## src/rtl/scan_pkg.sv

```systemverilog
// Shared types and default sizing for the scan test controller.
package scan_pkg;

  typedef enum logic [2:0] {
    IDLE      = 3'd0,
    SHIFT_IN  = 3'd1,
    CAPTURE   = 3'd2,
    SHIFT_OUT = 3'd3,
    DONE      = 3'd4
  } st_t;

  localparam int unsigned DEF_CHAIN_LEN = 3;
  localparam int unsigned DEF_PI_W      = 3;

endpackage

```

## src/rtl/scan_shreg.sv

```systemverilog
// Parallel-load / serial-shift register, MSB is the serial output, serial input enters at bit 0.
module scan_shreg #(
  parameter int unsigned W = 3
) (
  input  logic         clk,
  input  logic         n_reset,
  input  logic         i_load,
  input  logic [W-1:0] i_load_val,
  input  logic         i_shift,
  input  logic         i_sin,
  output logic [W-1:0] o_q,
  output logic         o_sout
);

  logic [W-1:0] r_q;
  logic [W-1:0] w_shifted;

  // A one-bit register simply takes the serial input on a shift.
  generate
    if (W == 1) begin : g_one
      assign w_shifted = i_sin;
    end else begin : g_multi
      assign w_shifted = {r_q[W-2:0], i_sin};
    end
  endgenerate

  // Load has priority over shift.
  always_ff @(posedge clk or negedge n_reset) begin
    if (!n_reset) begin
      r_q <= '0;
    end else if (i_load) begin
      r_q <= i_load_val;
    end else if (i_shift) begin
      r_q <= w_shifted;
    end
  end

  assign o_q    = r_q;
  assign o_sout = r_q[W-1];

endmodule

```

## src/rtl/scan_tester.sv

```systemverilog
// Mux-scan test controller: shift stimulus in, one capture cycle, shift response out and compare.
module scan_tester
  import scan_pkg::*;
#(
  parameter int unsigned CHAIN_LEN = DEF_CHAIN_LEN,
  parameter int unsigned PI_W      = DEF_PI_W
) (
  input  logic                 clk,
  input  logic                 n_reset,
  input  logic                 start,
  output logic                 ready,
  input  logic [CHAIN_LEN-1:0] vec_in,
  input  logic [PI_W-1:0]      pi_in,
  input  logic [CHAIN_LEN-1:0] exp_in,
  input  logic [CHAIN_LEN-1:0] mask_in,
  output logic                 scan_m,
  output logic                 scan_i,
  input  logic                 scan_o,
  output logic [PI_W-1:0]      pi_out,
  output logic [CHAIN_LEN-1:0] resp,
  output logic                 done,
  output logic                 pass
);

  localparam int unsigned CW = $clog2(CHAIN_LEN + 1);
  localparam logic [CW-1:0] LAST = CW'(CHAIN_LEN - 1);

  st_t                 r_state;
  st_t                 w_next;
  logic [CW-1:0]       r_cnt;
  logic [PI_W-1:0]     r_pi;
  logic [CHAIN_LEN-1:0] r_exp;
  logic [CHAIN_LEN-1:0] r_mask;

  logic                 r_ready;
  logic                 r_scan_m;
  logic [PI_W-1:0]      r_pi_out;
  logic [CHAIN_LEN-1:0] r_resp;
  logic                 r_done;
  logic                 r_pass;

  logic                 w_ready_nxt;
  logic                 w_scan_m_nxt;
  logic [PI_W-1:0]      w_pi_out_nxt;
  logic [CHAIN_LEN-1:0] w_resp_nxt;
  logic                 w_done_nxt;
  logic                 w_pass_nxt;

  logic                 w_accept;
  logic                 w_scan_i;
  logic [CHAIN_LEN-1:0] w_resp_sr;
  logic [CHAIN_LEN-1:0] w_stim_q_unused;
  logic                 w_resp_sout_unused;

  assign w_accept = (r_state == IDLE) && start;

  // Stimulus serialiser: loaded on accept, drains MSB first and back-fills zeros,
  // so scan_i is already 0 for the flush during SHIFT_OUT.
  scan_shreg #(.W(CHAIN_LEN)) u_stim (
    .clk        (clk),
    .n_reset    (n_reset),
    .i_load     (w_accept),
    .i_load_val (vec_in),
    .i_shift    (r_state == SHIFT_IN),
    .i_sin      (1'b0),
    .o_q        (w_stim_q_unused),
    .o_sout     (w_scan_i)
  );

  // Response deserialiser: first sample taken ends up in the MSB.
  scan_shreg #(.W(CHAIN_LEN)) u_resp (
    .clk        (clk),
    .n_reset    (n_reset),
    .i_load     (1'b0),
    .i_load_val ('0),
    .i_shift    (r_state == SHIFT_OUT),
    .i_sin      (scan_o),
    .o_q        (w_resp_sr),
    .o_sout     (w_resp_sout_unused)
  );

  // State register.
  always_ff @(posedge clk or negedge n_reset) begin
    if (!n_reset) begin
      r_state <= IDLE;
    end else begin
      r_state <= w_next;
    end
  end

  // Shift counter, cleared on every state exit.
  always_ff @(posedge clk or negedge n_reset) begin
    if (!n_reset) begin
      r_cnt <= '0;
    end else if (w_next != r_state) begin
      r_cnt <= '0;
    end else if ((r_state == SHIFT_IN) || (r_state == SHIFT_OUT)) begin
      r_cnt <= r_cnt + CW'(1);
    end
  end

  // Next-state decode.
  always_comb begin
    w_next = r_state;
    case (r_state)
      IDLE:      if (start)        w_next = SHIFT_IN;
      SHIFT_IN:  if (r_cnt == LAST) w_next = CAPTURE;
      CAPTURE:                      w_next = SHIFT_OUT;
      SHIFT_OUT: if (r_cnt == LAST) w_next = DONE;
      DONE:                         w_next = IDLE;
      default:                      w_next = IDLE;
    endcase
  end

  // Output decode: chain controls track the upcoming state; result flags follow DONE by one edge.
  always_comb begin
    w_ready_nxt  = (w_next == IDLE);
    w_scan_m_nxt = (w_next == SHIFT_IN) || (w_next == SHIFT_OUT);
    w_pi_out_nxt = r_pi_out;
    w_resp_nxt   = r_resp;
    w_done_nxt   = 1'b0;
    w_pass_nxt   = r_pass;
    if (w_next == CAPTURE) begin
      w_pi_out_nxt = r_pi;
    end
    if (r_state == DONE) begin
      w_done_nxt = 1'b1;
      w_resp_nxt = w_resp_sr;
      w_pass_nxt = (((w_resp_sr ^ r_exp) & r_mask) == '0);
    end
  end

  // Output registers.
  always_ff @(posedge clk or negedge n_reset) begin
    if (!n_reset) begin
      r_ready  <= 1'b1;
      r_scan_m <= 1'b0;
      r_pi_out <= '0;
      r_resp   <= '0;
      r_done   <= 1'b0;
      r_pass   <= 1'b0;
    end else begin
      r_ready  <= w_ready_nxt;
      r_scan_m <= w_scan_m_nxt;
      r_pi_out <= w_pi_out_nxt;
      r_resp   <= w_resp_nxt;
      r_done   <= w_done_nxt;
      r_pass   <= w_pass_nxt;
    end
  end

  // Vector operands latched on accept.
  always_ff @(posedge clk or negedge n_reset) begin
    if (!n_reset) begin
      r_pi   <= '0;
      r_exp  <= '0;
      r_mask <= '0;
    end else if (w_accept) begin
      r_pi   <= pi_in;
      r_exp  <= exp_in;
      r_mask <= mask_in;
    end
  end

  assign ready  = r_ready;
  assign scan_m = r_scan_m;
  assign scan_i = w_scan_i;
  assign pi_out = r_pi_out;
  assign resp   = r_resp;
  assign done   = r_done;
  assign pass   = r_pass;

endmodule

```

## config.mk

```make
export PLATFORM = ihp-sg13g2
export DESIGN_NAME = scan_tester
export DESIGN_NICKNAME = d
export VERILOG_FILES = /design/src/rtl/scan_pkg.sv /design/src/rtl/scan_shreg.sv /design/src/rtl/scan_tester.sv
export SDC_FILE = /design/constraint.sdc
export NUM_CORES = 1
export LEC_CHECK = 0
export BUFFER_PORTS_ARGS = -buffer_cell sg13g2_buf_1
export CORE_MARGIN = 17
export CORE_UTILIZATION = 55
export CTS_BUF_LIST = sg13g2_buf_8
export CTS_CLUSTER_DIAMETER = 40
export DETAILED_ROUTE_END_ITERATION = 12
export PLACE_DENSITY = 0.94
export SYNTH_ARGS = -nofsm -noshare
export SYNTH_HDL_FRONTEND = slang
export SYNTH_SLANG_ARGS = --single-unit
export TNS_END_PERCENT = 1
```

## constraint.sdc

```tcl
create_clock -name clk -period 2.94 [get_ports clk]
set_clock_uncertainty 0.15 [all_clocks]
set_input_delay 0.588 -clock clk [delete_from_list [all_inputs] [get_ports clk]]
set_output_delay 0.588 -clock clk [all_outputs]
set_load 0.03 [all_outputs]
```

==> results_dict.tcl, run 1 <==
set metrics [dict create \
    outcome "completed" \
    critPathKind "in -> reg" \
    via_count 762 \
    detail_route.drc_violations 0 \
    initial_utilization 0.584 \
    track_usage 0.0593 \
    post_dp_cell_area_um2 2410 \
    grt_start_max_net_pins 9 \
    placement_rows 16 \
    synth_compound_area_frac 0.0310 \
    max-slew-margin-rel 0.904 \
    instances_no_fill 132 \
    io_pins 27 \
    route.detailed.vias_per_inst 5.77 \
    cts_max_level 3 \
    antenna_found_initial 0 \
    crit_path_setup_slack_layout_ps 1460 \
    maxCapViolations 0 \
    fmax_mhz 677 \
    critical_path_arrival_ps 1370 \
    worst_setup_path_end_kind "flop" \
    tapcell.inserted 0 \
    slew_viol_final 0 \
    cpMaxStageDelayCell "buf_1" \
    r2r-start "r_state[1]" \
    synth_area_um2 2220 \
    final.min_clock_period_ps 1480 \
    main_combinational_cell_family_by_area_after_synthesis "multiplexers" \
    first_pass_grt_wire_length_um 5730 \
    synth_commonest_cells "dfrbpq_1, mux2_1, inv_1" \
    seq_power_share 0.564 \
    portion_of_netlist_area_occupied_by_mux_cells 0.163 \
    synth_top_area_share 0.639 \
    layout-area-overhead-vs-synth_pct 18.7 \
    power_switching_share 0.231 \
    synth_xor_area_frac 0.0261 \
    netlist.top_cell.by_area "dfrbpq_1" \
    placement.io_buffers 26 \
    dominant_delay_contributor_by_cell_family_on_the_critical_path "buffers and inverters" \
    critical_path.cell_chain "buf_1, inv_1, nor4_2, buf_1, mux2_1" \
    drt-wirelength-per-cell_um 26.3 \
    place_hpwl_um 2710 \
    ant_nets 0 \
    detailedRoute.firstPassIterationCount 4 \
    worst_path_buffer_plus_inverter_count 3 \
    nets 147 \
    clock_sinks 29 \
    grt_pass1_vias 855 \
    postSynthCellCount 91 \
    layout-drive-gt1-share 0.114 \
    setup.worst_path.start "start" \
    grt_setup_unrepaired "no" \
    post_cts.resized_instances 0 \
    yosys-top-cells-area "dfrbpq_1, mux2_1, xor2_1" \
    pwr_dens_nw_per_um2 569 \
    dpl_worst_slack_ps 1310 \
    clkTransAtPathRegs_ps 20 \
    finalHoldViolCount 0 \
    gp_routability_congestion 0.455 \
    cts_buffer_depth 2 \
    proportion_of_synthesized_chip_area_in_sequential_cells 0.639 \
    worstMarginPinSlew_ps 241 \
    layout.cell_area.non_filler_um2 2640 \
    worst-path-max-fanout 8 \
    routed_wl_um 3480 \
    clk_root_buffer_cell "buf_8" \
    cts_setup_buffers 0 \
    synthesis.yosys.warnings 1 \
    die-area_um2 9520 \
    worst_path_largest_cell_delay_ps 250 \
    hold_wc_path_type "reg -> reg" \
    clock_latency_on_the_worst_skew_pair_ps 160 \
    antenna_cells 0 \
    cts_hold_buffers 0 \
    netlist-cell-type-count 24 \
    fin_total_pwr_mw 1.50 \
    cts_tree "done" \
    min_from "pass" \
    post_synth.cell_area_avg_um2 24.4 \
    p_sw_uw 347 \
    postSynthNetCount 107 \
    power_frac_clock 0.225 \
    setup_viol_count_final 0 \
    max_ir_drop_vdd_uv 3300 \
    leakage_nw 90.3 \
    drv_fanout 0 \
    intPower_mw 1.15 \
    share_comb_of_total_power 0.212 \
    post-synth-top-count-cell "dfrbpq_1" \
    critPathLaunchType "input port" \
    grt_remaining_overflow 0 \
    ys_seq_elements 29 \
    timing.setup.tns_ps 0 \
    dpl.cell_count 120 \
    die_span_in_y_um 97.6 \
    synthSimpleGateAreaFrac 0.109 \
    detailedRoute.firstIterationViolations 64 \
    timing.final.crit_share 0.503 \
    coreArea_um2 3800 \
    fin_hold_ws_ps 140 \
    critical_path_required_ps 2830 \
    timing.critical_path.mode_cell "buf_1" \
    finish.utilization 0.694 \
    postSynth.topFlopCell "dfrbpq_1" \
    tritoncts.num_buffers 9 \
    floorplan.die.width_um 97.6 \
]
[final cells by class]
type | instances | area [um2]
clock buffer | 9 | 212
clock inverter | 3 | 16.3
fill | 174 | 1160
inverter | 6 | 32.7
multi-input combinational | 54 | 731
sequential | 29 | 1420
timing repair buffer | 31 | 225
[cells by family after synthesis]
group                  count (synthesis)
AO/OA/AOI/OAI                          7
XOR/XNOR                               4
buffers and inverters                  8
flip-flops                            29
multiplexers                          20
AND/OR/NAND/NOR                       23
[state kept, by name (all words and copies together) (netlist names)]
name / flops
resp: 3
r_mask: 3
pi_out: 3
r_state: 3
ready: 1
pass: 1
r_exp: 3
u_resp.o_q: 3
r_cnt: 2
r_pi: 3
done: 1
u_stim.o_q: 3
[cells in the final DEF (no fill, tap or decap), drive strengths merged, types with 2 or more instances in the layout]
cell,instances
nand2b,2
nor3,3
nor2,4
nand3,2
nand2,4
mux2,20
dfrbpq,29
inv,9
a22oi,3
buf,40
nor2b,3
xor2,3
nand3b,3
o21ai,3
[worst reg2reg max path: cells and delay by family, from the launching register on]
kind,cells,stage delay (ps)
flip-flops,1,260
AND/OR/NAND/NOR,1,240
multiplexers,1,220
buffers and inverters,1,250
[power groups by stage]
| stage | logic (mW) | registers (mW) | clock network (mW) |
|---|---|---|---|
| 6_report | 0.318 | 0.846 | 0.338 |
| 5_1_grt | 0.351 | 0.863 | 0.366 |
| 4_1_cts | 0.320 | 0.847 | 0.343 |
| 3_5_place_dp | 0.318 | 0.850 | 0 |
| 3_3_place_gp | 0.301 | 0.842 | 0 |
| 2_1_floorplan | 0.210 | 0.867 | 0 |
[per-layer routing]
metal   up-vias  wire [um]  GRT usage
Metal1      418          -          -
Metal2      344       2160      0.167
Metal3        0       1310     0.0816
Metal4        0          0          0
Metal5        -          0          0
[final timing paths]
check                             endpoint  slack, ps  cells past startpoint
worst max-delay path              r_exp[1]       1460                      5
worst min-delay path                  pass        140                      2
worst max register to register    r_exp[1]       1700                      3
worst min register to register        pass        140                      2
max in group asynchronous        r_mask[0]       1500                      3
min in group asynchronous       r_state[2]        610                      1
No activity file was read; power rests on OpenSTA's default activity.
==> run 2: changes to the inputs <==
==> constraint.sdc (replaced) <==
create_clock -name clk -period 1.4 [get_ports clk]
set_clock_uncertainty 0.15 [all_clocks]
set_input_delay 0.28 -clock clk [delete_from_list [all_inputs] [get_ports clk]]
set_output_delay 0.28 -clock clk [all_outputs]
set_load 0.03 [all_outputs]
==> run 2 against run 1 <==
Global-route usage is 0.22 points lower. Clock-buffer cell count stayed put. Sequential share of layout area is 0.29 points lower. Design area is 0.55% higher. Core utilization is 0.38 points higher. Sequential cell count stayed put. Worst hold slack better by 12 ps. Die area stayed put. Cell count is 1.5% higher. Register-to-register slack worse by 1500 ps. Non-clock buffer count is 2 higher.
==> results_dict.tcl, run 2 (synthesis gave the netlist of run 1 again) <==
set metrics [dict create \
    nets 149 \
    clock_latency_on_the_worst_skew_pair_ps 160 \
    setup_viol_count_final 0 \
    worstMarginPinSlew_ps 229 \
    route.layer.metal2.wl_um 1970 \
    layout-area-overhead-vs-synth_pct 19.3 \
    cts_max_level 3 \
    die_span_in_y_um 97.6 \
    max-slew-margin-rel 0.909 \
    worst-path-max-fanout 8 \
    tritoncts.num_buffers 9 \
    floorplan.die.width_um 97.6 \
    ant_nets 0 \
    first_pass_grt_wire_length_um 5600 \
    placement.io_buffers 26 \
    clkTransAtPathRegs_ps 30 \
    critical_path_required_ps 1290 \
    critical_path_arrival_ps 1050 \
    outcome "completed" \
    route.detailed.vias_per_inst 5.78 \
    critPathKind "reg -> reg" \
    coreArea_um2 3800 \
    critPathLaunchType "flop" \
    placement_rows 16 \
    clk_root_buffer_cell "buf_8" \
    r2r_setup_slack_ps 250 \
    final.min_clock_period_ps 1150 \
    post_cts.resized_instances 0 \
    drv_fanout 0 \
    metal3_length_um 1380 \
    drt-wirelength-per-cell_um 25.2 \
    track_usage 0.0571 \
    grt_pass1_vias 855 \
    mostFrequentLayoutCell "buf_1" \
    io_pins 27 \
    cts_buffer_depth 2 \
    maxCapViolations 0 \
    antenna_cells 0 \
    place_hpwl_um 2570 \
    timing.final.crit_share 0.824 \
    via_count 774 \
    clock_sinks 29 \
    routed_wl_um 3380 \
    max_ir_drop_vdd_uv 6540 \
    layout.cell_area.non_filler_um2 2650 \
    gp_routability_congestion 0.455 \
    cts_hold_buffers 0 \
    slew_viol_final 0 \
    fmax_mhz 867 \
    fin_total_pwr_mw 3.14 \
    layout-drive-gt1-share 0.112 \
    cts_setup_buffers 0 \
    mostFrequentLayoutCells "buf_1, dfrbpq_1, mux2_1" \
    pwr_dens_nw_per_um2 1180 \
    leakage_nw 92.5 \
    timing.setup.tns_ps 0 \
    finish.utilization 0.698 \
    tapcell.inserted 0 \
    detailroute.wirelength.metal4_um 29 \
    hold_wc_path_type "in -> reg" \
    post_dp_cell_area_um2 2420 \
    grt_setup_unrepaired "no" \
    fillCellCount 160 \
    grt_remaining_overflow 0 \
    grt_start_max_net_pins 9 \
    detailedRoute.firstIterationViolations 97 \
    worst_setup_path_end_kind "flop" \
    cts_tree "done" \
    detailedRoute.firstPassIterationCount 4 \
    detail_route.drc_violations 0 \
    finalHoldViolCount 0 \
    die-area_um2 9520 \
    initial_utilization 0.584 \
    antenna_found_initial 0 \
]
run 2: power by group:
part | switching (mW) | internal (mW)
logic | 0.308 | 0.347
registers | 0.169 | 1.60
clock network | 0.235 | 0.476
run 2: worst max-delay path, stage by stage, from the launching register on:
cell and delay [ps]:
dfrbpq_1 270, nand3b_1 210, nor3_2 190, mux2_1 200
run 2: worst paths after layout:
kind                                      end           from  cells after the start
worst min-delay path            u_stim.o_q[0]      vec_in[0]                      3
min in group asynchronous       u_stim.o_q[0]        n_reset                      1
max in group asynchronous           r_mask[0]        n_reset                      2
worst max register to register      pi_out[1]     r_state[0]                      3
worst min register to register  u_stim.o_q[2]  u_stim.o_q[2]                      2
worst max-delay path                pi_out[1]     r_state[0]                      3
run 2: per-layer routing:
metal / part of all wire / track usage
Metal5: 0 / 0
Metal4: 0.0086 / 0
Metal3: 0.41 / 0.0851
Metal2: 0.58 / 0.152
run 2: final cells by class:
type,instances,area [um2],area share
inverter,6,32.7,0.0123
timing repair buffer,33,240,0.0903
multi-input combinational,54,731,0.276
clock inverter,3,16.3,0.00616
sequential,29,1420,0.536
clock buffer,9,212,0.0800
run 2: stage by stage:
step	hold WS [ps]	setup WS [ps]	cells
after floorplan	116	294	91
after global placement	121	202	122
after detailed placement	130	162	122
after CTS	150	240	134
after global routing	147	154	134
final	152	246	134
==> run 3: changes to the inputs <==
==> constraint.sdc (replaced) <==
create_clock -name clk -period 1.16 [get_ports clk]
set_clock_uncertainty 0.15 [all_clocks]
set_input_delay 0.232 -clock clk [delete_from_list [all_inputs] [get_ports clk]]
set_output_delay 0.232 -clock clk [all_outputs]
set_load 0.03 [all_outputs]
==> run 3 against run 2 <==
Core utilization rose by 0.81 points. Combinational power rose by 25%. Critical endpoint unchanged. Clock power rose by 20%. Sequential share of layout area fell by 0.62 points. Sequential cell count did not move. Global-route usage rose by 0.19 points. Cell count rose by 3.0%. Worst hold slack got worse by 60 ps.
==> results_dict.tcl, run 3 (synthesis gave the netlist of run 1 again) <==
set metrics [dict create \
    dpl.cell_count 126 \
    cts_hold_buffers 0 \
    drv_fanout 0 \
    timing.final.crit_share 0.920 \
    detailedRoute.firstIterationViolations 78 \
    max-slew-margin-rel 0.910 \
    cts_tree "done" \
    first_pass_grt_wire_length_um 5610 \
    track_usage 0.0590 \
    leakage_nw 91.1 \
    ant_nets 0 \
    route.detailed.vias_per_inst 5.80 \
    fin_hold_ws_ps 91.9 \
    initial_utilization 0.584 \
    layout.cell_area.non_filler_um2 2680 \
    die_span_in_y_um 97.6 \
    maxCapViolations 0 \
    placement_rows 16 \
    layout-area-overhead-vs-synth_pct 20.7 \
    grt_util_metal2 0.170 \
    setup_viol_count_final 0 \
    slew_viol_final 0 \
    clkTransAtPathRegs_ps 20 \
    worst_path_largest_cell_delay_ps 270 \
    detailedRoute.firstPassIterationCount 4 \
    final.min_clock_period_ps 1070 \
    cts_max_level 3 \
    clock_latency_on_the_worst_skew_pair_ps 160 \
    timing.setup.tns_ps 0 \
    grt-busiest-layer "Metal2" \
    grt_pass1_vias 846 \
    clock_sinks 29 \
    critPathLaunchType "flop" \
    dpl_worst_slack_ps 49.8 \
    placement.io_buffers 26 \
    grt_remaining_overflow 0 \
    fmax_mhz 937 \
    critical_path.cell_chain "nand3b_1, nor3_2, mux2_1" \
    clk_root_buffer_cell "buf_8" \
    layout-drive-gt1-share 0.116 \
    crit_path_setup_slack_layout_ps 92.8 \
    routed_wl_um 3420 \
    gp_routability_congestion 0.455 \
    cpMaxStageDelayCell "dfrbpq_1" \
    critPathKind "reg -> reg" \
    grt_setup_unrepaired "no" \
    via_count 800 \
    instances_no_fill 138 \
    tapcell.inserted 0 \
    post_cts.resized_instances 0 \
    critical_path_arrival_ps 960 \
    coreArea_um2 3800 \
    antenna_cells 0 \
    outcome "completed" \
    place_hpwl_um 2640 \
    drt-wirelength-per-cell_um 24.8 \
    finish.utilization 0.706 \
    finalHoldViolCount 0 \
    antenna_found_initial 0 \
    die-area_um2 9520 \
    mostFrequentLayoutCell "buf_1" \
    fin_total_pwr_mw 3.80 \
    pwr_dens_nw_per_um2 1420 \
    cts_buffer_depth 2 \
    grt_start_max_net_pins 9 \
    worst-path-max-fanout 8 \
    post_dp_cell_area_um2 2450 \
    nets 153 \
    critical_path_required_ps 1050 \
    tritoncts.num_buffers 9 \
    cts_setup_buffers 0 \
    io_pins 27 \
    r2r_setup_slack_ps 90 \
    max_ir_drop_vdd_uv 5220 \
    worstMarginPinSlew_ps 226 \
    mostFrequentLayoutCells "buf_1, dfrbpq_1, mux2_1" \
    floorplan.die.width_um 97.6 \
    gr-usage-metal3 0.0785 \
    grt_util_metal4 0 \
    worst_setup_path_end_kind "flop" \
    hold_wc_path_type "in -> reg" \
    detail_route.drc_violations 0 \
]
==> run 3: routing by layer <==
metal   routed length, um  vias to the layer above
Metal5                  0                        -
Metal4                 78                        0
Metal3               1320                       17
Metal2               2030                      352
Metal1                  -                      431
==> run 3: final cells by class <==
cell class                      count  area [um2]
Sequential cell                    29        1420
Clock buffer                        9         212
Timing Repair Buffer               37         270
Clock inverter                      3        16.3
Multi-Input combinational cell     54         731
Inverter                            6        32.7
Fill cell                         157        1120
==> run 3: worst max-delay path, delay by kind of cell, from the launching register on <==
kind / cells / cell delay, ps
DFF: 1 / 270
muxes: 1 / 210
and+or+nand+nor: 2 / 330
==> run 3: final timing paths <==
path / from / to / depth (start not counted)
hold / removal: vec_in[0] / u_stim.o_q[0] / 3
min in group asynchronous: n_reset / r_state[2] / 1
setup / recovery: r_state[0] / pi_out[1] / 3
setup reg to reg: r_state[0] / pi_out[1] / 3
hold reg to reg: pass / pass / 2
max in group asynchronous: n_reset / pi_out[2] / 2
==> run 3: report_power, final <==
group          switching, mW  total (mW)  internal (mW)
Sequential             0.197        2.13           1.94
Combinational          0.388       0.817          0.429
Clock                  0.279       0.854          0.575
